### config.mk
export PLATFORM = ihp-sg13g2
export DESIGN_NAME = fetch_buffer
export DESIGN_NICKNAME = d
export VERILOG_FILES = /design/src/rtl/fetch_buffer.sv
export SDC_FILE = /design/constraint.sdc
export NUM_CORES = 1
export LEC_CHECK = 0
export BUFFER_PORTS_ARGS = -buffer_cell sg13g2_buf_2
export CAP_MARGIN = 20
export CORE_MARGIN = 20
export CORE_UTILIZATION = 40
export CTS_CLUSTER_DIAMETER = 30
export CTS_CLUSTER_SIZE = 7
export DETAILED_ROUTE_END_ITERATION = 10
export GPL_TIMING_DRIVEN = 0
export PLACE_DENSITY = 0.57
export RECOVER_POWER = 100
export SETUP_SLACK_MARGIN = 0.3
export SLEW_MARGIN = 10
export SYNTH_ARGS = -nofsm -noshare
export SYNTH_HDL_FRONTEND = slang
export SYNTH_SLANG_ARGS = --single-unit
### constraint.sdc
create_clock -name clk_i -period 2.05 [get_ports clk_i]
set_clock_uncertainty 0.05 [all_clocks]
set_input_delay 0.41 -clock clk_i [delete_from_list [all_inputs] [get_ports clk_i]]
set_output_delay 0.41 -clock clk_i [all_outputs]
set_load 0.02 [all_outputs]
### src/rtl/fetch_buffer.sv
// Instruction-fetch stage: fetch PC, credit-limited instruction-memory request
// channel, in-flight PC queue, and a DEPTH-entry {pc, instr} buffer drained by
// decode. A redirect flushes the buffer and arms a drop counter so that
// responses to requests issued before the redirect are discarded.
module fetch_buffer #(
  parameter int unsigned               ADDRESS_WIDTH = 32,
  parameter int unsigned               DEPTH         = 4,
  parameter logic [ADDRESS_WIDTH-1:0]  RESET_PC      = '0
) (
  input  logic                     clk_i,
  input  logic                     rst_i,
  input  logic                     redirect_i,
  input  logic [ADDRESS_WIDTH-1:0] redirect_pc_i,
  output logic                     imem_req_valid_o,
  output logic [ADDRESS_WIDTH-1:0] imem_req_addr_o,
  input  logic                     imem_req_ready_i,
  input  logic                     imem_rsp_valid_i,
  input  logic [ADDRESS_WIDTH-1:0] imem_rsp_data_i,
  output logic                     instr_valid_o,
  output logic [ADDRESS_WIDTH-1:0] instr_o,
  output logic [ADDRESS_WIDTH-1:0] instr_pc_o,
  input  logic                     instr_ready_i
);

  localparam int unsigned AW = ADDRESS_WIDTH;
  localparam int unsigned PW = (DEPTH > 1) ? $clog2(DEPTH) : 1;
  localparam int unsigned CW = $clog2(DEPTH + 1);
  localparam logic [CW:0]   DEPTH_L = (CW+1)'(DEPTH);
  localparam logic [AW-1:0] NOP     = AW'(32'h0000_0013);

  logic [AW-1:0] fetch_pc_q, fetch_pc_d;
  logic [AW-1:0] buf_pc_q   [DEPTH];
  logic [AW-1:0] buf_data_q [DEPTH];
  logic [AW-1:0] ifq_pc_q   [DEPTH];
  logic [PW-1:0] head_q, head_d, tail_q, tail_d;
  logic [PW-1:0] ifq_rd_q, ifq_rd_d, ifq_wr_q, ifq_wr_d;
  logic [CW-1:0] count_q, count_d;
  logic [CW-1:0] outstanding_q, outstanding_d;
  logic [CW-1:0] drop_q, drop_d;

  logic [CW:0] credit_sum;
  logic        req_valid;
  logic        req_fire;
  logic        rsp_drop;
  logic        rsp_live;
  logic        pop;
  logic        unused_pc_lsbs;

  assign unused_pc_lsbs = ^redirect_pc_i[1:0];

  // Buffered words plus every outstanding request (stale ones included) must
  // fit in the buffer, so a response can always be accepted.
  assign credit_sum = {1'b0, count_q} + {1'b0, outstanding_q};
  assign req_valid  = rst_i && !redirect_i && (credit_sum < DEPTH_L);
  assign req_fire   = req_valid && imem_req_ready_i;
  assign rsp_drop   = imem_rsp_valid_i && (drop_q != '0);
  assign rsp_live   = imem_rsp_valid_i && (drop_q == '0) && !redirect_i;
  assign pop        = (count_q != '0) && instr_ready_i && !redirect_i;

  assign imem_req_valid_o = req_valid;
  assign imem_req_addr_o  = fetch_pc_q;
  assign instr_valid_o    = (count_q != '0);
  assign instr_o          = instr_valid_o ? buf_data_q[head_q] : NOP;
  assign instr_pc_o       = instr_valid_o ? buf_pc_q[head_q]   : '0;

  // Next-state for PC, pointers and counters; redirect flushes everything.
  always_comb begin
    fetch_pc_d    = fetch_pc_q;
    head_d        = head_q;
    tail_d        = tail_q;
    ifq_rd_d      = ifq_rd_q;
    ifq_wr_d      = ifq_wr_q;
    count_d       = count_q;
    outstanding_d = outstanding_q;
    drop_d        = drop_q;
    if (redirect_i) begin
      fetch_pc_d    = {redirect_pc_i[AW-1:2], 2'b00};
      head_d        = '0;
      tail_d        = '0;
      ifq_rd_d      = '0;
      ifq_wr_d      = '0;
      count_d       = '0;
      // Everything still in flight is stale; a response arriving now is
      // discarded on the spot and does not need a drop credit.
      outstanding_d = outstanding_q - CW'(imem_rsp_valid_i);
      drop_d        = outstanding_q - CW'(imem_rsp_valid_i);
    end else begin
      if (req_fire) begin
        fetch_pc_d = fetch_pc_q + AW'(4);
        ifq_wr_d   = ifq_wr_q + PW'(1);
      end
      if (rsp_drop) begin
        drop_d = drop_q - CW'(1);
      end
      if (rsp_live) begin
        ifq_rd_d = ifq_rd_q + PW'(1);
        tail_d   = tail_q + PW'(1);
      end
      if (pop) begin
        head_d = head_q + PW'(1);
      end
      outstanding_d = outstanding_q + CW'(req_fire) - CW'(imem_rsp_valid_i);
      count_d       = count_q + CW'(rsp_live) - CW'(pop);
    end
  end

  // Control state register with synchronous active-low reset.
  always_ff @(posedge clk_i) begin
    if (!rst_i) begin
      fetch_pc_q    <= RESET_PC;
      head_q        <= '0;
      tail_q        <= '0;
      ifq_rd_q      <= '0;
      ifq_wr_q      <= '0;
      count_q       <= '0;
      outstanding_q <= '0;
      drop_q        <= '0;
    end else begin
      fetch_pc_q    <= fetch_pc_d;
      head_q        <= head_d;
      tail_q        <= tail_d;
      ifq_rd_q      <= ifq_rd_d;
      ifq_wr_q      <= ifq_wr_d;
      count_q       <= count_d;
      outstanding_q <= outstanding_d;
      drop_q        <= drop_d;
      assert (!imem_rsp_valid_i || (outstanding_q != '0));
    end
  end

  // Storage arrays carry only data, so they need no reset.
  always_ff @(posedge clk_i) begin
    if (req_fire) begin
      ifq_pc_q[ifq_wr_q] <= fetch_pc_q;
    end
    if (rst_i && rsp_live) begin
      buf_pc_q[tail_q]   <= ifq_pc_q[ifq_rd_q];
      buf_data_q[tail_q] <= imem_rsp_data_i;
    end
  end

endmodule

### ihp-sg13g2_excerpts/config.mk
# From ihp-sg13g2/config.mk (excerpt)
# The design's config.mk overrides what is set with ?=.
export DONT_USE_CELLS += \
sg13g2_lgcp_1 \
sg13g2_sighold \
sg13g2_slgcp_1 \
sg13g2_dfrbp_2
export IO_PLACER_V ?= Metal2
export IO_PLACER_H ?= Metal3
export CORE_MARGIN ?= 17.5
export PLACE_DENSITY ?= 0.65
export MIN_ROUTING_LAYER    ?= Metal2
export MAX_ROUTING_LAYER    ?= Metal5
### ihp-sg13g2_excerpts/tech.lef
# From ihp-sg13g2/lef/sg13g2_tech.lef (excerpt)
LAYER Metal1
  TYPE ROUTING ;
  DIRECTION HORIZONTAL ;
  PITCH 0.42 ;
  WIDTH 0.16 ;
END Metal1
LAYER Metal2
  TYPE ROUTING ;
  DIRECTION VERTICAL ;
  PITCH 0.48 ;
  WIDTH 0.20 ;
END Metal2
LAYER Metal3
  TYPE ROUTING ;
  DIRECTION HORIZONTAL ;
  PITCH 0.42 ;
  WIDTH 0.20 ;
END Metal3
LAYER Metal4
  TYPE ROUTING ;
  DIRECTION VERTICAL ;
  PITCH 0.48 ;
  WIDTH 0.20 ;
END Metal4
LAYER Metal5
  TYPE ROUTING ;
  DIRECTION HORIZONTAL ;
  PITCH 0.42 ;
  WIDTH 0.20 ;
END Metal5
# From ihp-sg13g2/lef/sg13g2_stdcell.lef (excerpt)
SITE CoreSite
  CLASS CORE ;
  SIZE 0.48 BY 3.78 ;
END CoreSite
### ihp-sg13g2_excerpts/setRC.tcl
# From ihp-sg13g2/setRC.tcl (excerpt)
# kohm/um and pF/um, for estimates until the routed wires are extracted.
set_layer_rc -layer Metal2 -resistance 2.53519E-03 -capacitance 1.69121E-04
set_layer_rc -layer Metal3 -resistance 1.54329E-03 -capacitance 1.82832E-04
set_layer_rc -layer Metal4 -resistance 6.31424E-04 -capacitance 1.66454E-04
set_layer_rc -layer Metal5 -resistance 6.84051E-04 -capacitance 8.57431E-05
set_wire_rc -signal -resistance 2.07259E-03 -capacitance 1.73072E-04
set_wire_rc -clock -resistance 2.48603E-03 -capacitance 1.44812E-04
### ihp-sg13g2_excerpts/cells.lib
/* An excerpt, not the whole library; the values are those that the flow read. It holds, for a
   selection of cell families, the type with the most total area after synthesis (run 1). Some cells
   of the worst setup path after layout (run 1) are included. Some of that path's arcs have their
   delay table, in full. Everything else is left out. */
/* ihp-sg13g2/lib/sg13g2_stdcell_typ_1p20V_25C.lib */
library (sg13g2_stdcell_typ_1p20V_25C) {
  delay_model : table_lookup;
  capacitive_load_unit (1,pf);
  leakage_power_unit : "1pW";
  time_unit : "1ns";
  voltage_unit : "1V";
  nom_temperature : 25;
  nom_voltage : 1.2;
  operating_conditions (sg13g2_stdcell_typ_1p20V_25C) {
    process : 1;
    temperature : 25;
    voltage : 1.2;
  }
  lu_table_template (TIMING_DELAY_7x7ds1) {
    variable_1 : input_net_transition;
    variable_2 : total_output_net_capacitance;
  }
  cell (sg13g2_a21oi_1) {
    area : 9.072;
    cell_leakage_power : 114.477;
    pin (Y) {
      direction : "output";
      function : "!((A1*A2)+B1)";
    }
    pin (A1) {
      direction : "input";
      capacitance : 0.00301392;
    }
    pin (A2) {
      direction : "input";
      capacitance : 0.00304949;
    }
    pin (B1) {
      direction : "input";
      capacitance : 0.00287829;
    }
  }
  cell (sg13g2_a21oi_2) {
    area : 14.5152;
    pin (Y) {
      direction : "output";
      function : "!((A1*A2)+B1)";
      timing () {
        related_pin : "A1";
        timing_sense : negative_unate;
        timing_type : combinational;
        cell_fall (TIMING_DELAY_7x7ds1) {
          index_1 ("0.0186, 0.0966, 0.174, 0.3294, 0.6408, 1.263, 2.5074");
          index_2 ("0.001, 0.0468, 0.078, 0.1296, 0.216, 0.36, 0.6");
          values ( \
            "0.0360945, 0.133629, 0.197825, 0.303535, 0.480483, 0.774502, 1.26474", \
            "0.0637239, 0.17566, 0.240317, 0.346135, 0.522742, 0.817585, 1.30751", \
            "0.0806653, 0.212489, 0.280869, 0.38807, 0.564745, 0.85905, 1.34941", \
            "0.103948, 0.270867, 0.350547, 0.467041, 0.647822, 0.942339, 1.43191", \
            "0.136403, 0.357858, 0.45845, 0.598073, 0.801582, 1.10925, 1.60085", \
            "0.179835, 0.48178, 0.614215, 0.795996, 1.04603, 1.40259, 1.93011", \
            "0.237309, 0.647697, 0.831107, 1.07427, 1.40553, 1.85557, 2.48591" \
          );
        }
      }
    }
    pin (A1) {
      direction : "input";
      capacitance : 0.00581304;
    }
    pin (A2) {
      direction : "input";
      capacitance : 0.00608028;
    }
    pin (B1) {
      direction : "input";
      capacitance : 0.00564011;
    }
  }
  cell (sg13g2_and2_1) {
    area : 9.072;
    cell_leakage_power : 137.61;
    pin (X) {
      direction : "output";
      function : "(A*B)";
    }
    pin (A) {
      direction : "input";
      capacitance : 0.00254256;
    }
    pin (B) {
      direction : "input";
      capacitance : 0.00253612;
    }
  }
  cell (sg13g2_buf_8) {
    area : 23.5872;
    cell_leakage_power : 692.69;
    pin (X) {
      direction : "output";
      function : "A";
    }
    pin (A) {
      direction : "input";
      capacitance : 0.00856578;
    }
  }
  cell (sg13g2_dfrbpq_1) {
    area : 48.9888;
    cell_leakage_power : 510.516;
    pin (Q) {
      direction : "output";
      function : "IQ";
    }
    pin (CLK) {
      direction : "input";
      capacitance : 0.00276968;
    }
    pin (D) {
      direction : "input";
      capacitance : 0.00141962;
    }
    pin (RESET_B) {
      direction : "input";
      capacitance : 0.00508666;
    }
    ff (IQ,IQN) {
      clear : "RESET_B'";
      clocked_on : "CLK";
      next_state : "D";
    }
  }
  cell (sg13g2_mux2_1) {
    area : 18.144;
    cell_leakage_power : 246.339;
    pin (X) {
      direction : "output";
      function : "(!S*A0)+(S*A1)";
    }
    pin (A0) {
      direction : "input";
      capacitance : 0.00278055;
    }
    pin (A1) {
      direction : "input";
      capacitance : 0.00288461;
    }
    pin (S) {
      direction : "input";
      capacitance : 0.00505031;
    }
  }
  cell (sg13g2_nand3_1) {
    area : 9.072;
    pin (Y) {
      direction : "output";
      function : "!(A*B*C)";
      timing () {
        related_pin : "A";
        timing_sense : negative_unate;
        timing_type : combinational;
        cell_rise (TIMING_DELAY_7x7ds1) {
          index_1 ("0.0186, 0.0966, 0.174, 0.3294, 0.6408, 1.263, 2.5074");
          index_2 ("0.001, 0.0234, 0.039, 0.0648, 0.108, 0.18, 0.3");
          values ( \
            "0.0256186, 0.0893872, 0.132626, 0.204086, 0.323584, 0.523091, 0.854981", \
            "0.0492942, 0.132368, 0.176997, 0.248766, 0.368561, 0.568178, 0.900278", \
            "0.0610425, 0.166523, 0.216295, 0.290763, 0.410918, 0.610094, 0.942383", \
            "0.0764684, 0.219743, 0.282208, 0.3685, 0.496372, 0.6983, 1.03041", \
            "0.093772, 0.296743, 0.380926, 0.493789, 0.64748, 0.868578, 1.20932", \
            "0.109851, 0.394886, 0.516224, 0.669968, 0.874703, 1.14801, 1.53438", \
            "0.116703, 0.512206, 0.685813, 0.909425, 1.19502, 1.56868, 2.06045" \
          );
        }
      }
    }
    pin (A) {
      direction : "input";
      capacitance : 0.00287977;
    }
    pin (B) {
      direction : "input";
      capacitance : 0.00300949;
    }
    pin (C) {
      direction : "input";
      capacitance : 0.00297917;
    }
  }
}
[Cells and area after synthesis (run 1), for the excerpt's cell types]
Instances and area
  dfrbpq_1: number 419, area of all instances 20526.3 sq um
  mux2_1: number 377, area of all instances 6840.3 sq um
  and2_1: number 71, area of all instances 644.1 sq um
  buf_8: number 26, area of all instances 613.3 sq um
  a21oi_1: number 26, area of all instances 235.9 sq um
  nand3_1: number 23, area of all instances 208.7 sq um
  other types (31): number 461, area of all instances 7346.1 sq um
  total: number 1403, area of all instances 36414.6 sq um

[Cell delays on the worst setup path of the routed design (run 1)]
Loads are pin plus wire capacitance. Wire resistance can move a delay away from a plain table lookup.
Launch
  path type: register to output
  clock arrival at the launching flip-flop: 0.3939 ns
Arcs
  dfrbpq_2: arc CLK to Q, transitions rise to fall, input wire delay 0.0000 ns, slew at the input 0.0188 ns, fanout 1, load 0.0142 pF, cell delay 0.1848 ns, output arrival 0.5787 ns
  buf_8: arc A to X, transitions fall to fall, input wire delay 0.0002 ns, slew at the input 0.0349 ns, fanout 4, load 0.0231 pF, cell delay 0.0785 ns, output arrival 0.6575 ns
  nand3_1: arc A to Y, transitions fall to rise, input wire delay 0.0005 ns, slew at the input 0.0244 ns, fanout 2, load 0.0110 pF, cell delay 0.0563 ns, output arrival 0.7142 ns
  a21oi_2: arc A1 to Y, transitions rise to fall, input wire delay 0.0001 ns, slew at the input 0.0627 ns, fanout 1, load 0.0045 pF, cell delay 0.0597 ns, output arrival 0.7740 ns
  buf_2: arc A to X, transitions fall to fall, input wire delay 0.0000 ns, slew at the input 0.0404 ns, fanout 2, load 0.0194 pF, cell delay 0.0959 ns, output arrival 0.8699 ns
  buf_8: arc A to X, transitions fall to fall, input wire delay 0.0005 ns, slew at the input 0.0420 ns, fanout 2, load 0.0215 pF, cell delay 0.0814 ns, output arrival 0.9518 ns
  buf_16: arc A to X, transitions fall to fall, input wire delay 0.0003 ns, slew at the input 0.0241 ns, fanout 2, load 0.0246 pF, cell delay 0.0699 ns, output arrival 1.0220 ns
  buf_16: arc A to X, transitions fall to fall, input wire delay 0.0004 ns, slew at the input 0.0207 ns, fanout 2, load 0.0164 pF, cell delay 0.0668 ns, output arrival 1.0892 ns
  nor4_2: arc D to Y, transitions fall to rise, input wire delay 0.0002 ns, slew at the input 0.0192 ns, fanout 1, load 0.0264 pF, cell delay 0.2158 ns, output arrival 1.3053 ns
  buf_2: arc A to X, transitions rise to rise, input wire delay 0.0012 ns, slew at the input 0.2751 ns, fanout 1, load 0.0236 pF, cell delay 0.1775 ns, output arrival 1.4841 ns
At the end point
  arrival: 1.4844 ns
  required time: 1.5900 ns
  slack: 0.1056 ns

==> qor.txt, run 1 <==
Status: complete, but fails checks
Failing checks: max-fanout violations
Tap Cells: 0
Metal2 wire length: 40.8 mm
Die Area: 0.117 sq mm
Initial antenna violation count: 0
Latest clock arrival within the worst-skew pair: 0.39 ns
Max-fanout violation count: 1
Commonest non-fill, non-tap cells in the layout: 419 x tiehi, 416 x dfrbpq_1, 377 x mux2_1
# hold bufs at CTS: 0
Row count: 79
Ports: 168
Die X-Extent: 342 um
Synth unique cells: 37
Clock period minus worst slack: 1.94 ns
Slew @ Worst Pin: 0.456 ns
Clk pin slew, worst setup/hold paths: 0.02 ns
WL/cell: 31.9 um
Clock buffer depth: 4
Peak VDD IR: 12.1 mV
Hold path start: redirect_pc_i[13]
Post-DRT Antenna Nets: 0
Initial DRC Count: 638
End of the critical path: imem_req_valid_o
Number of global-route vias before repair: 14600
Port Buffer Count: 157
Crit path launch type: flip-flop
CP required: 1.59 ns
Relative slew slack: 81.8%
H-tree Lvls: 5
Kind of critical path: reg2out
CTS Root Cell: buf_16
Final Setup Violations: 0
Hold Fails Final Rpt: 0
CP Capture Type: output port
Crit path arrival time: 1.48 ns
Critical Path Start: outstanding_q[1]
Largest net degree at the start of global routing: 17
Metal3 wire len: 33.5 mm
Critical R2R Launch: drop_q[0]
Antenna cells: 0
Fmax: 0.514 GHz
Detailed placer's ending HPWL: 56.7 mm
Core region area: 0.0900 sq mm
Share of layout cells above drive strength 1: 23.2%
DR vias: 13200
Post-synthesis sequential area ratio: 56.4%
GRT overflow: 0
Synth Instances: 1403
Post-Route Utilization: 58.9%
Post-Syn Area per Cell: 26.0 sq um
RSZ-0062 raised after global routing: yes
Routed WL: 75.9 mm
Max FO, Critical Path: 4
Reg-to-reg critical path endpoint: buf_data_q[0][11]
Die height: 342 um
Post-route DRC: 0
TritonCTS buffer count: 180
Hold path cells: 3
Most used flip-flop cell after synthesis: dfrbpq_1
Routed wl Metal4: 1.56 mm
Global-route wire length before repair: 113 mm
CTS sink count: 419
Final worst path period share: 94.8%
Max Cap Violations: 0
Flop and latch count out of synthesis: 419
First-pass DRT Iterations: 5
Commonest non-fill, non-tap cell in the layout: tiehi
FF-to-FF path depth: 9
Hold Path Class: in2reg
Mapped cell area: 0.0364 sq mm
Fillcell total: 4338
Routability Congestion: 0.510
Slew Viols, Final: 0
Fin Setup TNS: 0 ns
Initial Util: 40.5%
R2R Setup Slk: 0.16 ns
CTS tree: built
YS warnings: 1
Nets@finish: 2368
Vias per inst: 5.53
Power Dens Cells: 607 mW/mm^2
Area delta synth->final: 45.5%
Total GRT Usage: 8.52%
Leak: 2860 nW
## area by class of cell
| cell class | count | area [sq um] | share of cell area [%] |
|---|---|---|---|
| repair buffers | 292 | 4190 | 7.90 |
| flip-flops and latches | 419 | 20500 | 38.8 |
| multi-input cells | 806 | 13800 | 26.0 |
| tie cells | 423 | 3070 | 5.79 |
| clock buffers | 193 | 8540 | 16.1 |
| inverters | 17 | 102 | 0.192 |
| plain buffers | 159 | 2330 | 4.40 |
| clock inverters | 71 | 454 | 0.856 |
## timing repair
item                       CTS  global route
setup endpoints to repair  172           222
gates resized for setup    245            58
pin swaps                   13            14
setup buffers               33            11
## power breakdown
group | switching [W] | total [W] | internal, W
combinational | 0.000810 | 0.00203 | 0.00122
sequential | 0.000255 | 0.0124 | 0.0121
clock | 0.00431 | 0.0177 | 0.0134
## cell usage after synthesis (all sizes together), types with 2 or more instances
cell / count / area (sq um)
xnor2: 16 / 232
nor4: 13 / 142
a221oi: 8 / 116
nand2: 32 / 232
or2: 7 / 63.5
and3: 9 / 114
nand3: 23 / 209
nor3: 28 / 269
mux2: 377 / 6840
a21o: 5 / 63.5
o21ai: 22 / 200
nor2: 30 / 218
xor2: 3 / 43.5
or4: 2 / 29.0
mux4: 92 / 3510
a21oi: 26 / 236
and2: 71 / 644
nand4: 9 / 98.0
buf: 159 / 2130
inv: 17 / 96.2
dfrbpq: 419 / 20500
a22oi: 11 / 119
nor2b: 8 / 76.2
and4: 11 / 160
## sequential cells by signal (all words and copies together), names as in the netlist, named ones only
name / count
ifq_rd_q: 2
buf_data_q: 128
tail_q: 2
imem_req_addr_o: 30
head_q: 2
buf_pc_q: 120
ifq_pc_q: 120
drop_q: 3
outstanding_q: 3
ifq_wr_q: 2
count_q: 3
## per-layer routing
layer	vias up	part of all wire, %	GRT usage [%]
Metal3	228	44	13.7
Metal5	-	0.0053	0
Metal4	3	2.1	0
Metal2	5942	54	21.1
Metal1	6983	-	-
## worst max-delay path, stage by stage (launching register included)
cell and delay (ns):
dfrbpq_2 0.18, buf_8 0.08, nand3_1 0.06, a21oi_2 0.06
buf_2 0.10, buf_8 0.08, buf_16 0.07, buf_16 0.07
nor4_2 0.22, buf_2 0.18
## how the worst min path moves through the flow
stage	slack [ns]	to
floorplan	0.25	ifq_pc_q[1][10]
global placement	0.26	buf_pc_q[0][16]
detailed placement	0.26	buf_data_q[0][6]
CTS	0.12	imem_req_addr_o[10]
global route	0.09	buf_data_q[3][4]
finish	0.16	imem_req_addr_o[13]
## per-stage QoR
stage | power [W] | cell area [sq um] | hold WS [ns] | std cells | setup slack (ns)
4_1_cts | 0.0323 | 52800 | 0.118 | 2369 | -0.00811
2_1_floorplan | 0.0137 | 39500 | 0.248 | 1824 | 0.386
5_1_grt | 0.0330 | 53000 | 0.0901 | 2380 | -0.0374
6_report | 0.0322 | 53000 | 0.162 | 2380 | 0.106
3_3_place_gp | 0.0142 | 40900 | 0.258 | 1981 | 0.0514
3_5_place_dp | 0.0143 | 41600 | 0.259 | 2072 | -0.362
## logic make-up after synthesis
family	synth area share (%)
AND/OR/NAND/NOR	6.28
flip-flops	56.4
AO/OA/AOI/OAI	2.02
other	0.0399
multiplexers	28.4
XOR/XNOR	0.757
buffers and inverters	6.12
(Power assumes the default switching activity.)
==> run 2: changes to the inputs <==
Settings changed: SETUP_SLACK_MARGIN 0.3 to unset.
==> qor.txt, run 2 (synthesis gave the netlist of run 1 again) <==
Status: complete, but fails checks
Failing checks: max-fanout violations
Final Hold Slack: 0.165 ns (+0.00267 ns)
DR vias: 13000 (-1.2%)
Combinational share of power: 5.7% (-0.6 points)
Sequential power share: 38.8% (+0.3 points)
Nets@finish: 2332 (-1.5%)
Fmax: 0.518 GHz (+0.67%)
TritonCTS buffer count: 180 (unchanged)
CTS Root Cell: buf_16
FF-to-FF path depth: 12 (+3)
Sw power: 0.00534 W (-0.50%)
Ports: 168 (unchanged)
Max Cap Violations: 0 (unchanged)
Peak VDD IR: 12.1 mV (+0.66%)
Switching Fraction: 16.7% (+0.024 points)
Routability Congestion: 0.510 (unchanged)
RSZ-0062 raised after global routing: yes
CTS tree: built
Relative slew slack: 81.8% (about the same)
CTS sink count: 419 (unchanged)
Max reg flops: 128 (unchanged)
Post-route DRC: 0 (unchanged)
Pre-CTS WS: -0.362 ns (unchanged)
Latest clock arrival within the worst-skew pair: 0.39 ns (about the same)
Vias per inst: 5.55 (+0.35%)
Die height: 342 um (unchanged)
Detailed placer's ending HPWL: 56.7 mm (unchanged)
Kind of critical path: reg2out
Routed WL: 75.2 mm (-0.85%)
Hold Fails Final Rpt: 0 (unchanged)
Largest Register: buf_data_q
Max FO, Critical Path: 6 (+2)
GRT overflow: 0 (unchanged)
Slew Viols, Final: 0 (unchanged)
Routed wl Metal4: 1.25 mm (-20%)
Commonest non-fill, non-tap cells in the layout: 419 x tiehi, 413 x dfrbpq_1, 377 x mux2_1
Area delta synth->final: 39.2%
H-tree Lvls: 5 (unchanged)
Die X-Extent: 342 um (unchanged)
Hold Path Class: in2reg
Crit path arrival time: 1.47 ns (about the same)
WL/cell: 32.1 um (+0.68%)
# hold bufs at CTS: 0 (unchanged)
Slew @ Worst Pin: 0.456 ns (+0.0000112 ns)
Number of global-route vias before repair: 14400 (-0.87%)
Global-route wire length before repair: 112 mm (-1.3%)
Initial DRC Count: 541 (-15%)
Largest regs: buf_data_q (128), buf_pc_q (120), ifq_pc_q (120)
Port Buffer Count: 157 (unchanged)
Commonest non-fill, non-tap cell in the layout: tiehi
Internal power: 0.0266 W (-0.67%)
Clk pin slew, worst setup/hold paths: 0.02 ns (about the same)
Core region area: 0.0900 sq mm (unchanged)
First-pass DRT Iterations: 4 (-1)
Clock power frac: 55.5% (+0.4 points)
Share of layout cells above drive strength 1: 19.8% (-3.4 points)
Hold path cells: 3 (unchanged)
Metal2 wire length: 40.3 mm (-1.2%)
Antenna cells: 0 (unchanged)
Clock period minus worst slack: 1.93 ns (-0.0129 ns)
Post-DRT Antenna Nets: 0 (unchanged)
Total GRT Usage: 8.42% (-0.10 points)
Max-fanout violation count: 1 (unchanged)
Crit path launch type: flip-flop
Metal3 wire len: 33.6 mm (+0.44%)
Fin Setup TNS: 0 ns (unchanged)
Tap Cells: 0 (unchanged)
Die Area: 0.117 sq mm (unchanged)
CP required: 1.59 ns (about the same)
Final worst path period share: 94.2% (-0.63 points)
Initial Util: 40.5% (unchanged)
Fillcell total: 4501 (+3.8%)
Initial antenna violation count: 0 (unchanged)
Final Setup Violations: 0 (unchanged)
Leak: 2930 nW (+2.3%)
Largest net degree at the start of global routing: 17 (unchanged)
Row count: 79 (unchanged)
CP Capture Type: output port
Worst Setup Slack, final: 0.119 ns (+0.0129 ns)
Clock buffer depth: 4 (unchanged)
Power Dens Cells: 630 mW/mm^2 (+3.9%)
run 2: changes by cell type in the layout (fill, tap and decap cells not counted), sizes merged:
cell         delta
dlygate4sd2     +1
buf            -37
run 2: power groups by stage:
stage	clock network (W)	registers (W)	logic, W
2_1_floorplan	0	0.0124	0.00134
3_3_place_gp	0	0.0124	0.00177
3_5_place_dp	0	0.0125	0.00182
4_1_cts	0.0178	0.0124	0.00184
5_1_grt	0.0183	0.0125	0.00199
6_report	0.0177	0.0124	0.00181
run 2: critical path, stage by stage, from the launching register on:
cell,delay [ns]
dfrbpq_2,0.22
nand3_1,0.09
a21oi_2,0.07
buf_2,0.10
buf_8,0.08
buf_16,0.07
buf_16,0.07
nor4_2,0.22
buf_2,0.18
run 2: final cells by class:
| type | instances | area [sq um] | share of cell area [%] |
|---|---|---|---|
| multi-input combinational | 806 | 13700 | 27.0 |
| inverter | 17 | 102 | 0.201 |
| tie | 423 | 3070 | 6.06 |
| timing repair buffer | 262 | 2370 | 4.68 |
| buffer | 153 | 1940 | 3.82 |
| clock buffer | 193 | 8540 | 16.8 |
| sequential | 419 | 20500 | 40.5 |
| clock inverter | 71 | 454 | 0.895 |
run 2: per-layer routing:
| metal | global-route usage [%] | vias to the layer above | part of all wire, % |
|---|---|---|---|
| Metal1 | - | 6907 | - |
| Metal2 | 20.6 | 5946 | 54 |
| Metal3 | 13.7 | 149 | 45 |
| Metal4 | 0.0834 | 0 | 1.7 |
| Metal5 | 0 | - | 0 |
run 2: final timing paths:
kind                     start  slack, ns                  end
min          redirect_pc_i[13]       0.16  imem_req_addr_o[13]
max                 count_q[0]       0.12     imem_req_valid_o
min reg2reg   buf_data_q[0][3]       0.26     buf_data_q[0][3]
max reg2reg         count_q[0]       0.13      ifq_pc_q[0][15]
run 2: per-stage QoR:
stage / instance area, sq um / util, % / total power, W / std cells
after floorplan: 39500 / - / 0.0137 / 1824
after global placement: 40900 / 45.4 / 0.0142 / 1981
after detailed placement: 41600 / 46.2 / 0.0143 / 2072
after CTS: 50700 / 56.3 / 0.0321 / 2333
after global routing: 50700 / 56.3 / 0.0328 / 2344
final: 50700 / 56.3 / 0.0319 / 2344
run 2: timing repair:
item                                    4_1_cts  5_1_grt
setup buffers                                 3       11
pin swaps                                     3        4
resized for setup                            40       26
endpoints found under the setup margin       81      140
